## src/rtl/fp_normalize_pkg.sv

```systemverilog
`default_nettype none
// ============================================================================
// Module   : fp_pkg
// Purpose  : Shared types and constants for the FP normalise/round stage.
// Revision : 1.0  initial release
// ============================================================================
package fp_pkg;

    typedef enum logic [2:0] {
        IDLE  = 3'd0,
        CHECK = 3'd1,
        SHIFT = 3'd2,
        ROUND = 3'd3,
        DONE  = 3'd4
    } norm_state_t;

    localparam logic [7:0] EXP_MAX  = 8'hFF;
    localparam int         EXP_BIAS = 127;

    // Bit positions inside the raw {carry, hidden, fraction, guard, sticky} word
    localparam int RAW_CARRY   = 26;
    localparam int RAW_HIDDEN  = 25;
    localparam int RAW_FRAC_HI = 24;
    localparam int RAW_FRAC_LO = 2;
    localparam int RAW_GUARD   = 1;
    localparam int RAW_STICKY  = 0;

    typedef struct packed {
        logic        sign;
        logic [7:0]  exp;
        logic [22:0] frac;
    } fp32_t;

endpackage
`default_nettype wire

```

## src/rtl/fp_normalize_if.sv

```systemverilog
`default_nettype none
// ============================================================================
// Module   : fp_normalize_if
// Purpose  : Start/done request bus between the adder datapath and normaliser.
// Revision : 1.0  initial release
// ============================================================================
interface fp_normalize_if #(
    parameter int EXP_W = 8,
    parameter int MAN_W = 23,
    parameter int RAW_W = MAN_W + 4
);
    logic             norm_start;
    logic             norm_sign;
    logic [EXP_W-1:0] norm_exp;
    logic [RAW_W-1:0] norm_frac;
    logic             norm_busy;
    logic             norm_done;
    logic [31:0]      norm_result;
    logic             norm_overflow;
    logic             norm_underflow;

    modport master (
        output norm_start, norm_sign, norm_exp, norm_frac,
        input  norm_busy, norm_done, norm_result, norm_overflow, norm_underflow
    );

    modport slave (
        input  norm_start, norm_sign, norm_exp, norm_frac,
        output norm_busy, norm_done, norm_result, norm_overflow, norm_underflow
    );
endinterface
`default_nettype wire

```

## src/rtl/fp_normalize_round.sv

```systemverilog
`default_nettype none
// ============================================================================
// Module   : fp_round
// Purpose  : Combinational round-to-nearest-even incrementer.
// Revision : 1.0  initial release
// ============================================================================
module fp_round #(
    parameter int MAN_W = 23
) (
    input  wire logic [MAN_W+2:0] i_raw,    // {hidden, fraction, guard, sticky}
    output logic      [MAN_W:0]   o_man,
    output logic                  o_carry
);
    logic w_round_up;

    assign w_round_up       = i_raw[1] & (i_raw[0] | i_raw[2]);
    assign {o_carry, o_man} = {1'b0, i_raw[MAN_W+2:2]} + {{(MAN_W+1){1'b0}}, w_round_up};
endmodule
`default_nettype wire

```

## src/rtl/fp_normalize.sv

```systemverilog
`default_nettype none
// ============================================================================
// Module   : fp_normalize
// Purpose  : Multi-cycle normalise/round stage producing IEEE-754 single, RNE.
//            Define NORM_DENORM_EN to keep denormal results instead of flushing.
// Revision : 1.0  initial release
// ============================================================================
module fp_normalize
    import fp_pkg::*;
#(
    parameter int EXP_W = 8,
    parameter int MAN_W = 23,
    parameter int RAW_W = MAN_W + 4
) (
    input  wire logic       clk,
    input  wire logic       rst,
    fp_normalize_if.slave   bus
);
    norm_state_t      r_state;
    logic             r_sign;
    logic [EXP_W-1:0] r_exp;
    logic [RAW_W-1:0] r_frac;
    fp32_t            r_pend;
    logic             r_pend_ovf;
    logic             r_pend_unf;
    fp32_t            r_result;
    logic             r_busy;
    logic             r_done;
    logic             r_ovf;
    logic             r_unf;

    logic [MAN_W:0]   w_rnd_man;
    logic             w_rnd_carry;
    logic             w_rnd_ovf;
    logic             w_rnd_unf;
    fp32_t            w_rnd_res;

    fp_round #(.MAN_W(MAN_W)) u_round (
        .i_raw   (r_frac[RAW_HIDDEN:0]),
        .o_man   (w_rnd_man),
        .o_carry (w_rnd_carry)
    );

    // A rounded mantissa without its hidden bit is a denormal: exponent field 0
    always_comb begin
        w_rnd_ovf = (r_exp == EXP_MAX) || (w_rnd_carry && (r_exp == EXP_MAX - 8'd1));
        w_rnd_unf = !w_rnd_carry && !w_rnd_man[MAN_W] &&
                    (r_frac[RAW_GUARD] | r_frac[RAW_STICKY]);
        w_rnd_res.sign = r_sign;
        if (w_rnd_ovf) begin
            w_rnd_res.exp  = EXP_MAX;
            w_rnd_res.frac = '0;
        end else if (w_rnd_carry) begin
            w_rnd_res.exp  = r_exp + EXP_W'(1);
            w_rnd_res.frac = '0;
        end else begin
            w_rnd_res.exp  = w_rnd_man[MAN_W] ? r_exp : '0;
            w_rnd_res.frac = w_rnd_man[MAN_W-1:0];
        end
    end

    always_ff @(posedge clk) begin
        if (rst) begin
            r_state    <= IDLE;
            r_sign     <= 1'b0;
            r_exp      <= '0;
            r_frac     <= '0;
            r_pend     <= '0;
            r_pend_ovf <= 1'b0;
            r_pend_unf <= 1'b0;
            r_result   <= '0;
            r_busy     <= 1'b0;
            r_done     <= 1'b0;
            r_ovf      <= 1'b0;
            r_unf      <= 1'b0;
        end else begin
            case (r_state)
                IDLE: begin
                    r_done <= 1'b0;
                    if (r_busy) begin
                        r_busy <= 1'b0;
                    end else if (bus.norm_start) begin
                        r_busy     <= 1'b1;
                        r_ovf      <= 1'b0;
                        r_unf      <= 1'b0;
                        r_pend_ovf <= 1'b0;
                        r_pend_unf <= 1'b0;
                        r_sign     <= bus.norm_sign;
                        r_exp      <= bus.norm_exp;
                        r_frac     <= bus.norm_frac;
                        r_state    <= CHECK;
                    end
                end
                CHECK: begin
                    if (r_frac == '0) begin
                        r_pend  <= '0;
                        r_state <= DONE;
                    end else if (r_exp == EXP_MAX) begin
                        r_pend     <= '{sign: r_sign, exp: EXP_MAX, frac: '0};
                        r_pend_ovf <= 1'b1;
                        r_state    <= DONE;
                    end else if (r_frac[RAW_CARRY]) begin
                        r_frac  <= {1'b0, r_frac[RAW_CARRY:RAW_FRAC_LO],
                                    r_frac[RAW_GUARD] | r_frac[RAW_STICKY]};
                        r_exp   <= r_exp + EXP_W'(1);
                        r_state <= ROUND;
                    end else if (r_frac[RAW_HIDDEN]) begin
                        r_state <= ROUND;
                    end else begin
                        r_state <= SHIFT;
                    end
                end
                SHIFT: begin
                    if (r_exp <= EXP_W'(1)) begin
`ifdef NORM_DENORM_EN
                        r_state <= ROUND;
`else
                        r_pend     <= '{sign: r_sign, exp: '0, frac: '0};
                        r_pend_unf <= 1'b1;
                        r_state    <= DONE;
`endif
                    end else begin
                        r_frac <= r_frac << 1;
                        r_exp  <= r_exp - EXP_W'(1);
                        if (r_frac[RAW_FRAC_HI]) begin
                            r_state <= ROUND;
                        end
                    end
                end
                ROUND: begin
                    r_pend     <= w_rnd_res;
                    r_pend_ovf <= w_rnd_ovf;
                    r_pend_unf <= w_rnd_unf;
                    r_state    <= DONE;
                end
                DONE: begin
                    r_result <= r_pend;
                    r_ovf    <= r_pend_ovf;
                    r_unf    <= r_pend_unf;
                    r_done   <= 1'b1;
                    r_state  <= IDLE;
                end
                default: r_state <= IDLE;
            endcase
        end
    end

    assign bus.norm_busy      = r_busy;
    assign bus.norm_done      = r_done;
    assign bus.norm_result    = r_result;
    assign bus.norm_overflow  = r_ovf;
    assign bus.norm_underflow = r_unf;
endmodule
`default_nettype wire

```

## src/flat_wrapper.sv

```systemverilog
// flat-port wrapper written by rule: the top's interface ports become plain ports
module fp_normalize_flat import fp_pkg::*;
#(
    parameter int EXP_W = 8,
    parameter int MAN_W = 23,
    parameter int RAW_W = MAN_W + 4
)
  (clk, rst, bus_norm_start, bus_norm_sign, bus_norm_exp, bus_norm_frac, bus_norm_busy, bus_norm_done, bus_norm_result, bus_norm_overflow, bus_norm_underflow);
  fp_normalize_if #(.EXP_W(EXP_W), .MAN_W(MAN_W), .RAW_W(RAW_W)) bus_i ();
  input  wire logic clk;
  input  wire logic rst;
  input wire logic [$bits(bus_i.norm_start)-1:0] bus_norm_start;
  input wire logic [$bits(bus_i.norm_sign)-1:0] bus_norm_sign;
  input wire logic [$bits(bus_i.norm_exp)-1:0] bus_norm_exp;
  input wire logic [$bits(bus_i.norm_frac)-1:0] bus_norm_frac;
  output wire logic [$bits(bus_i.norm_busy)-1:0] bus_norm_busy;
  output wire logic [$bits(bus_i.norm_done)-1:0] bus_norm_done;
  output wire logic [$bits(bus_i.norm_result)-1:0] bus_norm_result;
  output wire logic [$bits(bus_i.norm_overflow)-1:0] bus_norm_overflow;
  output wire logic [$bits(bus_i.norm_underflow)-1:0] bus_norm_underflow;
  assign bus_i.norm_start = bus_norm_start;
  assign bus_i.norm_sign = bus_norm_sign;
  assign bus_i.norm_exp = bus_norm_exp;
  assign bus_i.norm_frac = bus_norm_frac;
  assign bus_norm_busy = bus_i.norm_busy;
  assign bus_norm_done = bus_i.norm_done;
  assign bus_norm_result = bus_i.norm_result;
  assign bus_norm_overflow = bus_i.norm_overflow;
  assign bus_norm_underflow = bus_i.norm_underflow;
  fp_normalize #(.EXP_W(EXP_W), .MAN_W(MAN_W), .RAW_W(RAW_W)) u_core (.clk(clk), .rst(rst), .bus(bus_i));
endmodule
```

## config.mk

```make
export PLATFORM = asap7
export DESIGN_NAME = fp_normalize_flat
export DESIGN_NICKNAME = d
export VERILOG_FILES = /design/src/rtl/fp_normalize_pkg.sv /design/src/rtl/fp_normalize_if.sv /design/src/rtl/fp_normalize_round.sv /design/src/rtl/fp_normalize.sv /design/src/flat_wrapper.sv
export SDC_FILE = /design/constraint.sdc
export NUM_CORES = 1
export LEC_CHECK = 0
export ABC_AREA = 1
export BUFFER_PORTS_ARGS = -buffer_cell BUFx2_ASAP7_75t_R
export CELL_PAD_IN_SITES_DETAIL_PLACEMENT = 1
export CELL_PAD_IN_SITES_GLOBAL_PLACEMENT = 2
export CORE_ASPECT_RATIO = 0.6
export CORE_MARGIN = 1
export CORE_UTILIZATION = 35
export CORNER = BC
export DETAILED_ROUTE_END_ITERATION = 16
export GPL_ROUTABILITY_DRIVEN = 1
export MAX_ROUTING_LAYER = M5
export PLACE_DENSITY_LB_ADDON = 0.1
export SLEW_MARGIN = 20
export SYNTH_ARGS = -nofsm -noshare
export SYNTH_HDL_FRONTEND = slang
export SYNTH_SLANG_ARGS = --single-unit
```

## constraint.sdc

```tcl
# times in ps, capacitances in fF
create_clock -name clk -period 220 [get_ports clk]
set_input_delay 33 -clock clk [delete_from_list [all_inputs] [get_ports clk]]
set_output_delay 33 -clock clk [all_outputs]
set_load 2 [all_outputs]
```

## Word-level counts from Yosys, hierarchy flattened

Cells that the tools add are included.

- Flip-flop bits (word level): 109
- Input port bits: 39
- Output and inout port bits: 36

- Add/subtract/negate cells: 3
- Order comparisons: 1
- Equal/unequal tests: 16
- Muxes and demuxes: 42
- Bitwise operators: 4
- Reduce and logical (&&, ||, !) cells: 21

Operator list:

| operator | count |
|---|---|
| $mux W27 | 5 |
| $mux W32 | 3 |
| $pmux W32 S3 | 1 |
| $pmux W27 S3 | 1 |
| $mux W31 | 2 |
| $mux W8 | 7 |
| $logic_not A27 Y1 | 1 |
| $mux W26 | 1 |
| $add A24 B1 Y25 | 1 |
| $pmux W8 S3 | 1 |
| $mux W3 | 7 |
| $eq A8 B8 Y1 const B | 2 |
| $pmux W3 S4 | 1 |
| $reduce_and A3 Y1 | 4 |
| $reduce_bool A3 Y1 | 4 |
| $ne A2 B2 Y1 const B | 5 |
| $add A8 B1 Y8 const B | 1 |
| $le A8 B1 Y1 const B | 1 |
| $mux W1 | 8 |
| $sub A8 B1 Y8 const B | 1 |
| $reduce_and A7 Y1 | 1 |
| $eq A3 B2 Y1 const B | 2 |
| $ne A2 B1 Y1 const B | 3 |
| $ne A3 B1 Y1 const B | 2 |
| 15 further kinds | 22 |

## Longest topological paths before layout

Gate-level depths: netlist of run 1.

- Depth after elaboration: 7
- Depth in mapped cells: 11
- Gate-level depth less buffers: 10

## Cells and area by module

From an unflattened synthesis of run 1, not the netlist that was laid out.

- Cells, all modules: 872
- Area, all modules: 105.778 µm²

Modules (own cells, without submodules):

| module | instances | cells an instance | area each (µm²) | seq. area each (µm²) |
|---|---|---|---|---|
| fp_normalize | 1 | 742 | 92.291 | 31.784 |
| fp_round | 1 | 130 | 13.486 | 0.000 |

## Least setup slack after synthesis of run 1

No wires, ideal clock.

- Path type: reg-to-reg
- Start: register u_core.r_frac[1]
- End: register u_core.r_pend_unf
- Setup time: 15.3 ps
- Arrival: 204.9 ps
- Required time: 204.7 ps
- Path slack: -0.3 ps
- Cell stages (with the launch flop): 11
- Path buffers: 1
- Period minus slack after synthesis: 220.3 ps
- Path through: DFFHQNx1 NOR2x1 NAND2x1 NOR2x2 NAND2x2 NOR2x2 INVx2 BUFx6f AND3x1 NAND2x1 AOI21x1

- Word-level cells in the longest chain between the ends: 6
- Elaborated cells between the ends (all ways): 8

Ends and longest elaborated chain:

| element | RTL line | RTL |
|---|---|---|
| start: declaration | fp_normalize.sv:22 | `logic [RAW_W-1:0] r_frac;` |
| start signal: assignment | fp_normalize.sv:90 | `r_frac <= bus.norm_frac;` |
| start signal: assignment | fp_normalize.sv:103 | `r_frac <= {1'b0, r_frac[RAW_CARRY:RAW_FRAC_LO],` |
| start signal: assignment | fp_normalize.sv:123 | `r_frac <= r_frac << 1;` |
| $and A1 B1 Y1 | fp_normalize_round.sv:16 | `assign w_round_up = i_raw[1] & (i_raw[0] \| i_raw[2]);` |
| $add A24 B1 Y25 | fp_normalize_round.sv:17 | `assign {o_carry, o_man} = {1'b0, i_raw[MAN_W+2:2]} + {{(MAN_W+1){1'b0}}, w_round_up};` |
| $logic_not A1 Y1 | fp_normalize.sv:47 | `w_rnd_unf = !w_rnd_carry && !w_rnd_man[MAN_W] &&` |
| $logic_and A1 B1 Y1 | fp_normalize.sv:47 |  |
| $logic_and A1 B1 Y1 * | fp_normalize.sv:47 |  |
| $pmux W1 S3 * | fp_normalize.sv:77 | `case (r_state)` |
| end signal: assignment | fp_normalize.sv:133 | `r_pend_unf <= w_rnd_unf;` |
| end: declaration | fp_normalize.sv:25 | `logic r_pend_unf;` |

Mark *: on every way between the ends. The rest lies on a longest branch, timed or not.
A chain may end at the register's enable or synchronous reset.

## Worst setup path in the final report of run 1

- Start: register u_core.r_frac[12]
- End: register u_core.r_frac[24]

- Word-level cells in the longest chain between the ends: 3

Ends and longest elaborated chain:

| element | RTL line | RTL |
|---|---|---|
| $logic_not A27 Y1 | fp_normalize.sv:95 | `if (r_frac == '0) begin` |
| $ne A2 B2 Y1 (no source line) | n/a |  |
| $reduce_and A7 Y1 (no source line) | n/a |  |

No other way between the ends.

==> results of run 1 <==
placed cells by master, fill, tap and decap left out, drive strengths merged, types with 3 or more instances in the layout:
| cell | netlist | routed |
|---|---|---|
| NOR2 | 78 | 78 |
| AO21 | 19 | 19 |
| AND3 | 10 | 10 |
| OAI21 | 65 | 65 |
| NOR3 | 3 | 3 |
| AOI21 | 79 | 79 |
| AND2 | 42 | 42 |
| BUF | 51 | 169 |
| OA21 | 72 | 72 |
| AO221 | 25 | 25 |
| NAND3 | 19 | 19 |
| XOR2 | 13 | 13 |
| DFFHQN | 109 | 109 |
| OA211 | 3 | 3 |
| NAND2 | 138 | 138 |
| INV | 127 | 131 |
layout make-up:
class,instances,area (um^2)
multi-input combinational,575,61.35
tap,96,2.799
clock buffer,10,1.648
timing repair buffer,159,13.73
clock inverter,6,1.050
sequential,109,31.89
inverter,127,5.672
fill,1840,168.8
per-stage QoR:
step | hold slack [ps] | area (um^2) | utilization, % | std cells | setup WS (ps)
6_report | 4.193 | 118.1 | 41.17 | 1082 | 0.5629
5_1_grt | 2.062 | 118.1 | 41.17 | 1082 | -6.590
4_1_cts | 1.146 | 116.8 | 40.70 | 1074 | 1.468
3_5_place_dp | 36.86 | 113.4 | 39.52 | 1051 | -2.420
3_3_place_gp | 36.12 | 113.4 | 39.52 | 1051 | 1.139
2_1_floorplan | 35.13 | 103.3 | - | 862 | 0.8945
worst min-delay path by stage:
| stage | startpoint | to | slack [ps] |
|---|---|---|---|
| 2_1_floorplan | u_core.bus.norm_result[0] | u_core.bus.norm_result[0] | 35 |
| 3_3_place_gp | u_core.bus.norm_result[31] | u_core.bus.norm_result[31] | 36 |
| 3_5_place_dp | u_core.bus.norm_result[1] | u_core.bus.norm_result[1] | 37 |
| 4_1_cts | bus_norm_sign | u_core.r_sign | 1 |
| 5_1_grt | bus_norm_sign | u_core.r_sign | 2 |
| 6_report | bus_norm_sign | u_core.r_sign | 4 |
metal layers:
| metal | vias up | track usage [%] |
|---|---|---|
| M1 | 3009 | - |
| M2 | 4078 | 24.11 |
| M3 | 249 | 13.25 |
| M4 | 52 | 1.901 |
| M5 | 0 | 1.551 |
| M6 | 0 | - |
| M7 | - | - |
state kept, by name (all words and copies together) (netlist names), 3 cells and up:
register,cells
u_core.bus.norm_result,32
u_core.r_frac,27
u_core.r_pend,32
u_core.r_state,3
u_core.r_exp,8
power by group:
group	internal (mW)	switching, mW
Sequential	1.15	0.180
Clock	0.217	0.298
Combinational	1.15	1.69
Total	2.51	2.17
kinds of logic (layout without fill, tap and decap cells):
| group | Yosys count | after routing | synth area share, % |
|---|---|---|---|
| AND/OR/NAND/NOR | 295 | 295 | 27.57 |
| AO/OA/AOI/OAI | 267 | 267 | 29.39 |
| buffers and inverters | 178 | 302 | 10.24 |
| flip-flops | 109 | 109 | 30.79 |
| XOR/XNOR | 13 | 13 | 2.019 |
timing repair:
item	in CTS	in global routing
setup endpoints to repair	32	62
pin swaps	1	16
cloned	0	1
gates resized for setup	3	19
hold buffers	0	0
setup buffers	7	7
==> load_flow_metrics.sql, run 1 <==
INSERT INTO impl_metrics (metric_group, metric, value, unit) VALUES
('run_status', 'outcome', 'finished, final reports clean', ''),
('timing', 'finalHoldViolations', '0', ''),
('placed_design', 'place.port_buffers', '74', ''),
('setup_path', 'worst_path_most_repeated_cell', 'NAND2x1_ASAP7_75t_R', ''),
('power_and_ir_drop', 'pwr_density_cell', '39620', 'nW/um^2'),
('floorplanning', 'die_width', '24.17', 'um'),
('timing', 'timing.setup.tns', '0', 'ps'),
('routing', 'post_drt_wl_per_cell', '2.299', 'um'),
('setup_path', 'critical_path_buf_inv_count', '1', ''),
('floorplanning', 'rows', '48', ''),
('cells_and_area', 'insertedDiodeCount', '0', ''),
('setup_path', 'timing.critical_path.fanout_max', '6', ''),
('synth', 'synth_largest_area_cell', 'DFFHQNx1_ASAP7_75t_R', ''),
('synth', 'yosys.cell_types.count', '33', ''),
('synth', 'synth.top_cells.by_area', 'DFFHQNx1_ASAP7_75t_R, NAND2x1_ASAP7_75t_R, AOI21x1_ASAP7_75t_R, OAI21x1_ASAP7_75t_R, OA21x2_ASAP7_75t_R', ''),
('timing', 'fin_skew', '4.195', 'ps'),
('cells_and_area', 'layout-drive-gt1-share', '34.69', '%'),
('cells_and_area', 'area_growth', '14.43', '%'),
('routing', 'wirelength_m2', '1381', 'um'),
('setup_path', 'timing.setup.critical_path_class', 'reg -> reg', ''),
('setup_path', 'endpoint_of_the_worst_slack_reg_to_reg_timing_path', 'u_core.r_frac[24]', ''),
('routing', 'detailroute.wirelength.m4', '117', 'um'),
('setup_path', 'worstRegToRegCells', '10', ''),
('routing', 'route.detailed.drc', '0', ''),
('routing', 'routed.top_layer', 'M5', ''),
('grt', 'grt_start_max_net_pins', '49', ''),
('cts', 'cts_inserted_buffers', '9', ''),
('timing', 'max_freq', '4557', 'MHz'),
('routing', 'num_vias', '7388', ''),
('cells_and_area', 'fin_nets', '1020', ''),
('synth', 'ys_warn_count', '1', ''),
('setup_path', 'crit_path_end', 'u_core.r_frac[24]', ''),
('grt', 'grt_pass1_vias', '6966', ''),
('setup_path', 'worst_path_cell_trace', 'NAND2x1 -> NOR2x1 -> NAND2x1 -> NOR2x1 -> NAND2x1 -> NOR2x2 -> NOR3x2 -> BUFx4f -> NAND2x1 -> AOI21x1', ''),
('setup_path', 'cp.arrival', '250', 'ps'),
('grt', 'grt_first_pass_wirelength', '3819', 'um'),
('setup_path', 'max_stage_delay', '51', 'ps'),
('cts', 'tritoncts_num_sinks', '109', ''),
('synth', 'syn-instance-count', '862', ''),
('routing', 'dr.first_iter.drc_count', '116', ''),
('synth', 'netlist.area_leader.share', '30.79', '%'),
('setup_path', 'r2r-start', 'u_core.r_frac[12]', ''),
('routing', 'finalWirelength', '2487', 'um'),
('cts', 'tritoncts_clock_tree', 'built', ''),
('cts', 'cts.htree.levels', '3', ''),
('routing', 'drtAntennaViolNets', '0', ''),
('setup_path', 'cpMaxStageDelayCell', 'DFFHQNx2_ASAP7_75t_R', ''),
('timing', 'post_route_fraction_of_the_period_consumed_by_the_critical_path', '99.74', '%'),
('cts', 'clk_path_buf_depth', '2', ''),
('power_and_ir_drop', 'power.total', '4.681', 'mW'),
('timing', 'min_cycle_time_layout', '219.4', 'ps'),
('timing', 'final_number_of_max_transition_violations', '0', ''),
('floorplanning', 'floorplan.die.height', '15.30', 'um'),
('grt', 'global_route.overflow_total', '0', ''),
('synth', 'synth_most_common_cell', 'NAND2x1_ASAP7_75t_R', ''),
('synth', 'synth_fp_nets', '901', ''),
('setup_path', 'worst_setup_path_end_kind', 'flop', ''),
('cts', 'clkSlewWorstSetupHoldPaths', '16', 'ps'),
('placed_design', 'gpl.final_weighted_congestion', '0.6130', ''),
('floorplanning', 'start_util', '35.98', '%'),
('routing', 'drt_pre_antenna_iters', '4', ''),
('cts', 'clk-insertion-delay-late', '45', 'ps'),
('placed_design', 'dp_hpwl', '1948', 'um'),
('hold_path', 'hold_depth', '2', ''),
('synth', 'asr_flop_ratio_synth', '0', '%'),
('hold_path', 'holdCritPathClass', 'in -> reg', ''),
('power_and_ir_drop', 'peakVddDrop', '8341', 'uV'),
('routing', 'viasPerCell', '6.828', ''),
('routing', 'wl_m3', '938', 'um'),
('run', 'count_of_max_cap_constraint_violations', '0', ''),
('power_and_ir_drop', 'static-leakage-power', '79.04', 'nW');
(Power assumes the default switching activity.)
==> run 2, diff against run 1 <==
- CORE_ASPECT_RATIO: 0.6 -> 1.2
- RECOVER_POWER: not set -> 25
==> load_flow_metrics.sql, run 2 (same netlist as run 1, synthesis figures left out) <==
INSERT INTO impl_metrics (metric_group, metric, value, unit) VALUES
('routing', 'dr.first_iter.drc_count', '123', ''),
('timing', 'min_cycle_time_layout', '215.7', 'ps'),
('cts', 'cts_inserted_buffers', '9', ''),
('cts', 'cts.htree.levels', '3', ''),
('timing', 'finalHoldViolations', '0', ''),
('power_and_ir_drop', 'pwr_density_cell', '38670', 'nW/um^2'),
('run_status', 'outcome', 'finished, final reports clean', ''),
('timing', 'max_freq', '4637', 'MHz'),
('floorplanning', 'die_width', '17.68', 'um'),
('floorplanning', 'floorplan.die.height', '20.81', 'um'),
('setup_path', 'timing.critical_path.fanout_max', '8', ''),
('routing', 'wl_m3', '1055', 'um'),
('floorplanning', 'coreArea', '290.7', 'um^2'),
('placed_design', 'place.port_buffers', '74', ''),
('routing', 'drt_pre_antenna_iters', '3', ''),
('cts', 'tritoncts_num_sinks', '109', ''),
('timing', 'slew-limit-headroom', '61.18', '%'),
('cells_and_area', 'nFillCells', '1907', ''),
('routing', 'num_vias', '7155', ''),
('routing', 'finalWirelength', '2265', 'um'),
('hold_path', 'holdCritPathClass', 'in -> reg', ''),
('routing', 'drtAntennaViolNets', '0', ''),
('power_and_ir_drop', 'static-leakage-power', '79.65', 'nW'),
('power_and_ir_drop', 'power_switching', '2.119', 'mW'),
('cells_and_area', 'layout_common_cells', 'NAND2x1_ASAP7_75t_R, INVx1_ASAP7_75t_R, DFFHQNx1_ASAP7_75t_R', ''),
('cts', 'clk-insertion-delay-late', '53', 'ps'),
('power_and_ir_drop', 'power.share.combinational', '61.2', '%'),
('placed_design', 'dp_hpwl', '1792', 'um'),
('cells_and_area', 'area_growth', '15.80', '%'),
('timing', 'tightest_slew', '124.2', 'ps'),
('routing', 'post_drt_wl_per_cell', '2.001', 'um'),
('timing', 'rsz0062_at_grt', 'yes', ''),
('setup_path', 'cp.arrival', '257', 'ps'),
('timing', 'fin_skew', '4.745', 'ps'),
('cells_and_area', 'fin_nets', '1028', ''),
('floorplanning', 'rows', '69', ''),
('setup_path', 'worst_setup_path_end_kind', 'flop', ''),
('setup_path', 'required_time_of_the_worst_setup_path', '261', 'ps'),
('power_and_ir_drop', 'power.sequential.fraction', '28.7', '%'),
('routing', 'viasPerCell', '6.321', ''),
('timing', 'final_number_of_max_transition_violations', '0', ''),
('timing', 'setup_viol', '0', ''),
('grt', 'global_route.usage.total', '9.909', '%'),
('grt', 'grt_start_max_net_pins', '35', ''),
('run', 'count_of_max_cap_constraint_violations', '0', ''),
('routing', 'detailroute.wirelength.m4', '74', 'um'),
('routing', 'wirelength_m2', '1084', 'um'),
('placed_design', 'gpl.final_weighted_congestion', '0.6080', ''),
('setup_path', 'timing.setup.critical_path_class', 'reg -> reg', ''),
('power_and_ir_drop', 'p_int', '2.504', 'mW'),
('power_and_ir_drop', 'power.total', '4.623', 'mW'),
('setup_path', 'critPathLaunchType', 'flop', ''),
('floorplanning', 'start_util', '35.51', '%'),
('grt', 'grt_pass1_vias', '7028', ''),
('cells_and_area', 'layout-drive-gt1-share', '35.61', '%'),
('grt', 'grt_first_pass_wirelength', '3654', 'um'),
('cells_and_area', 'insertedDiodeCount', '0', ''),
('grt', 'global_route.overflow_total', '0', ''),
('cts', 'clkSlewWorstSetupHoldPaths', '26', 'ps'),
('timing', 'post_route_fraction_of_the_period_consumed_by_the_critical_path', '98.03', '%'),
('cts', 'cts.root.buffer_cell', 'BUFx4_ASAP7_75t_R', ''),
('power_and_ir_drop', 'power.switching_fraction', '45.83', '%'),
('routing', 'route.detailed.drc', '0', ''),
('floorplanning', 'num_io_pins', '75', ''),
('placed_design', 'number_of_cells_after_detailed_placement', '1100', ''),
('cts', 'clk_path_buf_depth', '2', ''),
('cts', 'tritoncts_clock_tree', 'built', ''),
('floorplanning', 'floorplan.die_area', '368.0', 'um^2'),
('power_and_ir_drop', 'peakVddDrop', '9615', 'uV'),
('cells_and_area', 'instances_no_fill', '1132', ''),
('cells_and_area', 'layout.cells.most_common', 'NAND2x1_ASAP7_75t_R', ''),
('power_and_ir_drop', 'power.clock.fraction', '10.1', '%');
-- run 2: cell types whose count changed in the layout (fill, tap and decap cells not counted), moves of 2 or more --
cell                  change
BUFx4_ASAP7_75t_R         +9
DFFHQNx1_ASAP7_75t_R      -3
BUFx12_ASAP7_75t_R        +2
BUFx8_ASAP7_75t_R         -9
DFFHQNx2_ASAP7_75t_R      +3
BUFx3_ASAP7_75t_R         +7
-- run 2: path summary, 6_finish.rpt --
path                               from                          to  slack (ps)  cells past startpoint
max                    u_core.r_frac[7]             u_core.r_exp[0]           4                     10
min                    bus_norm_frac[0]            u_core.r_frac[0]           7                      4
max reg2reg            u_core.r_frac[7]             u_core.r_exp[0]           4                     10
min reg2reg  u_core.bus.norm_result[31]  u_core.bus.norm_result[31]          37                      1
-- run 2: layout make-up --
cell class / instances / area, um^2 / share of cell area, %
flip-flops and latches: 109 / 31.93 / 26.71
clock inverters: 4 / 0.6415 / 0.5366
well taps: 138 / 4.024 / 3.366
clock buffers: 12 / 1.502 / 1.256
multi-input cells: 575 / 61.38 / 51.34
inverters: 127 / 5.672 / 4.744
repair buffers: 167 / 14.41 / 12.05
-- run 2: worst max-delay path, cell delays in order, from the launching register on --
cell and delay [ps]:
DFFHQNx2_ASAP7_75t_R 52, NAND2x1_ASAP7_75t_R 15, NOR2x1_ASAP7_75t_R 11, NAND2x1_ASAP7_75t_R 12, NOR2x1_ASAP7_75t_R 13, NAND2x1_ASAP7_75t_R 18
NOR2x2_ASAP7_75t_R 18, NOR3x2_ASAP7_75t_R 18, BUFx4f_ASAP7_75t_R 23, NAND2x1_ASAP7_75t_R 9, AOI21x1_ASAP7_75t_R 10
-- run 2: power by group through the flow --
stage / sequential (mW) / combinational, mW / clock [mW]
2_1_floorplan: 1.33 / 2.25 / 0
3_3_place_gp: 1.36 / 2.71 / 0
3_5_place_dp: 1.36 / 2.74 / 0
4_1_cts: 1.32 / 2.76 / 0.479
5_1_grt: 1.34 / 2.97 / 0.497
6_report: 1.33 / 2.83 / 0.468
-- run 2: stage by stage --
| stage | instance area (um^2) | TNS [ps] | utilization [%] | hold slack, ps | setup WS [ps] |
|---|---|---|---|---|---|
| finish | 119.6 | 0 | 41.12 | 6.746 | 4.327 |
| global route | 119.6 | -59.72 | 41.12 | 3.763 | -5.061 |
| CTS | 117.8 | 0 | 40.53 | 3.239 | 1.066 |
| detailed placement | 115.3 | -0.3436 | 39.66 | 36.44 | -0.2546 |
| global placement | 115.3 | 0 | 39.66 | 36.09 | 2.685 |
| floorplan | 103.3 | 0 | - | 35.13 | 0.8945 |
-- run 2: layer usage --
metal | vias up | part of all wire, % | global-route usage [%]
M2 | 3935 | 48 | 19.33
M6 | 0 | 0 | -
M4 | 41 | 3.3 | 1.483
M5 | 0 | 2.3 | 1.780
M1 | 3025 | - | -
M7 | - | 0 | -
M3 | 154 | 47 | 14.51
-- run 2: what timing repair did --
action	4_1_cts	5_1_grt
hold buffers	1	0
hold endpoints to repair	1	0
gates resized for setup	3	17
endpoints found under the setup margin	17	64
cloned	0	0
setup buffers	3	12
pin swaps	0	12
==> run 3, diff against run 2 <==
==> constraint.sdc (replaced) <==
# times in ps, capacitances in fF
create_clock -name clk -period 220 [get_ports clk]
set_input_delay 44 -clock clk [delete_from_list [all_inputs] [get_ports clk]]
set_output_delay 44 -clock clk [all_outputs]
set_load 2 [all_outputs]
==> load_flow_metrics.sql, run 3 (same netlist as run 1, synthesis figures left out) <==
INSERT INTO impl_metrics (metric_group, metric, value, unit) VALUES
('cts', 'clk_path_buf_depth', '2', ''),
('cells_and_area', 'nFillCells', '1916', ''),
('timing', 'fin_skew', '5.322', 'ps'),
('floorplanning', 'start_util', '35.51', '%'),
('cells_and_area', 'area_growth', '16.95', '%'),
('cells_and_area', 'final_core_util', '41.53', '%'),
('cells_and_area', 'layout-drive-gt1-share', '36.35', '%'),
('timing', 'post_route_fraction_of_the_period_consumed_by_the_critical_path', '96.81', '%'),
('cells_and_area', 'insertedDiodeCount', '0', ''),
('cts', 'tritoncts_clock_tree', 'built', ''),
('setup_path', 'required_time_of_the_worst_setup_path', '262', 'ps'),
('setup_path', 'critPathLaunchType', 'flop', ''),
('power_and_ir_drop', 'power.sequential.fraction', '28.5', '%'),
('power_and_ir_drop', 'power.switching_fraction', '46.08', '%'),
('floorplanning', 'die_width', '17.68', 'um'),
('cts', 'cts.htree.levels', '3', ''),
('placed_design', 'gpl.final_weighted_congestion', '0.5997', ''),
('placed_design', 'place.port_buffers', '74', ''),
('power_and_ir_drop', 'power_switching', '2.141', 'mW'),
('routing', 'dr.first_iter.drc_count', '140', ''),
('floorplanning', 'rows', '69', ''),
('timing', 'rsz0062_at_grt', 'yes', ''),
('setup_path', 'worst_setup_path_end_kind', 'flop', ''),
('power_and_ir_drop', 'power.clock.fraction', '9.0', '%'),
('cts', 'cts.root.buffer_cell', 'BUFx4_ASAP7_75t_R', ''),
('placed_design', 'area_after_detailed_placement', '115.4', 'um^2'),
('timing', 'timing.setup.tns', '0', 'ps'),
('routing', 'drtAntennaViolNets', '0', ''),
('timing', 'tightest_slew', '111.4', 'ps'),
('hold_path', 'holdCritPathClass', 'in -> reg', ''),
('timing', 'min_cycle_time_layout', '213.0', 'ps'),
('run', 'count_of_max_cap_constraint_violations', '0', ''),
('cells_and_area', 'layout.cells.most_common', 'NAND2x1_ASAP7_75t_R', ''),
('timing', 'finalHoldViolations', '0', ''),
('floorplanning', 'floorplan.die_area', '368.0', 'um^2'),
('timing', 'setup_viol', '0', ''),
('cts', 'tritoncts_num_sinks', '109', ''),
('routing', 'viasPerCell', '6.268', ''),
('floorplanning', 'num_io_pins', '75', ''),
('run_status', 'outcome', 'finished, final reports clean', ''),
('grt', 'grt_pass1_vias', '7016', ''),
('power_and_ir_drop', 'power.share.combinational', '62.5', '%'),
('power_and_ir_drop', 'peakVddDrop', '8684', 'uV'),
('setup_path', 'timing.setup.critical_path_class', 'reg -> reg', ''),
('timing', 'final_number_of_max_transition_violations', '0', ''),
('setup_path', 'timing.critical_path.fanout_max', '13', ''),
('grt', 'global_route.usage.total', '9.833', '%'),
('timing', 'max_freq', '4695', 'MHz'),
('timing', 'slew-limit-headroom', '65.19', '%'),
('routing', 'finalWirelength', '2265', 'um'),
('cts', 'cts.hold.buffers_added', '0', ''),
('power_and_ir_drop', 'p_int', '2.505', 'mW'),
('power_and_ir_drop', 'power.total', '4.645', 'mW'),
('cells_and_area', 'finish.instance_area', '120.7', 'um^2'),
('cts', 'clk-insertion-delay-late', '54', 'ps'),
('routing', 'post_drt_wl_per_cell', '1.983', 'um'),
('cts', 'cts_inserted_buffers', '9', ''),
('floorplanning', 'floorplan.die.height', '20.81', 'um'),
('grt', 'global_route.overflow_total', '0', ''),
('floorplanning', 'coreArea', '290.7', 'um^2'),
('cells_and_area', 'fin_nets', '1038', ''),
('power_and_ir_drop', 'pwr_density_cell', '38480', 'nW/um^2'),
('timing', 'hold_ws', '5.406', 'ps'),
('placed_design', 'dp_hpwl', '1772', 'um'),
('grt', 'grt_start_max_net_pins', '37', ''),
('routing', 'drt_pre_antenna_iters', '4', ''),
('grt', 'grt_first_pass_wirelength', '3605', 'um'),
('routing', 'num_vias', '7158', ''),
('routing', 'route.detailed.drc', '0', ''),
('cts', 'clkSlewWorstSetupHoldPaths', '24', 'ps'),
('cells_and_area', 'layout_common_cells', 'NAND2x1_ASAP7_75t_R, INVx1_ASAP7_75t_R, DFFHQNx1_ASAP7_75t_R', ''),
('power_and_ir_drop', 'static-leakage-power', '80.62', 'nW'),
('setup_path', 'cp.arrival', '255', 'ps');
## run 3: cell types whose count changed in the layout (fill, tap and decap cells not counted), sizes merged
cell	before	now
CKINVDC	1	3
INV	130	131
BUF	179	186
## run 3: path summary, 6_finish.rpt
path                                                start                        end  slack, ps  depth (start not counted)
worst max-delay path                    u_core.r_state[2]          u_core.r_frac[18]          7                          8
worst min-delay path                        bus_norm_sign              u_core.r_sign          5                          2
worst max register to register          u_core.r_state[2]          u_core.r_frac[18]          7                          8
worst min register to register  u_core.bus.norm_result[4]  u_core.bus.norm_result[4]         37                          1
## run 3: critical path: stages (launching register included)
cell	delay, ps
DFFHQNx2_ASAP7_75t_R	52
BUFx3_ASAP7_75t_R	18
AND3x2_ASAP7_75t_R	28
BUFx3_ASAP7_75t_R	18
NAND3x1_ASAP7_75t_R	17
NAND2x2_ASAP7_75t_R	21
BUFx6f_ASAP7_75t_R	22
OAI21x1_ASAP7_75t_R	10
AOI21x1_ASAP7_75t_R	10
## run 3: what timing repair did
| action | 4_1_cts | 5_1_grt |
|---|---|---|
| setup buffers | 4 | 19 |
| gates cloned | 0 | 3 |
| pin swaps | 0 | 24 |
| setup endpoints to repair | 29 | 64 |
| resized for setup | 5 | 27 |
## run 3: cell type report
cell class | count | area [um^2] | share of cell area, %
flip-flops and latches | 109 | 31.96 | 26.47
clock inverters | 7 | 1.312 | 1.087
inverters | 127 | 5.686 | 4.710
clock buffers | 9 | 0.9185 | 0.7608
multi-input cells | 575 | 61.32 | 50.79
well taps | 138 | 4.024 | 3.333
repair buffers | 177 | 15.51 | 12.85
## run 3: power by group through the flow
stage          logic, mW  clock network, mW  registers, mW
2_1_floorplan       2.25                  0           1.33
3_3_place_gp        2.71                  0           1.36
3_5_place_dp        2.73                  0           1.36
4_1_cts             2.76              0.425           1.32
5_1_grt             3.05              0.447           1.34
6_report            2.90              0.418           1.33
## run 3: layer usage
layer	up-vias	track usage [%]	routed length, um
M1	3045	-	-
M5	0	1.933	55
M2	3902	19.05	1093
M4	45	1.525	73
M6	0	-	0
M7	-	-	0
M3	166	14.34	1042
## run 3: metrics by stage
step / std cells / setup slack, ps
floorplan: 862 / 0.8945
global placement: 1100 / 2.531
detailed placement: 1100 / 0.5193
CTS: 1120 / 0.01121
global route: 1142 / -1.530
finish: 1142 / 7.013
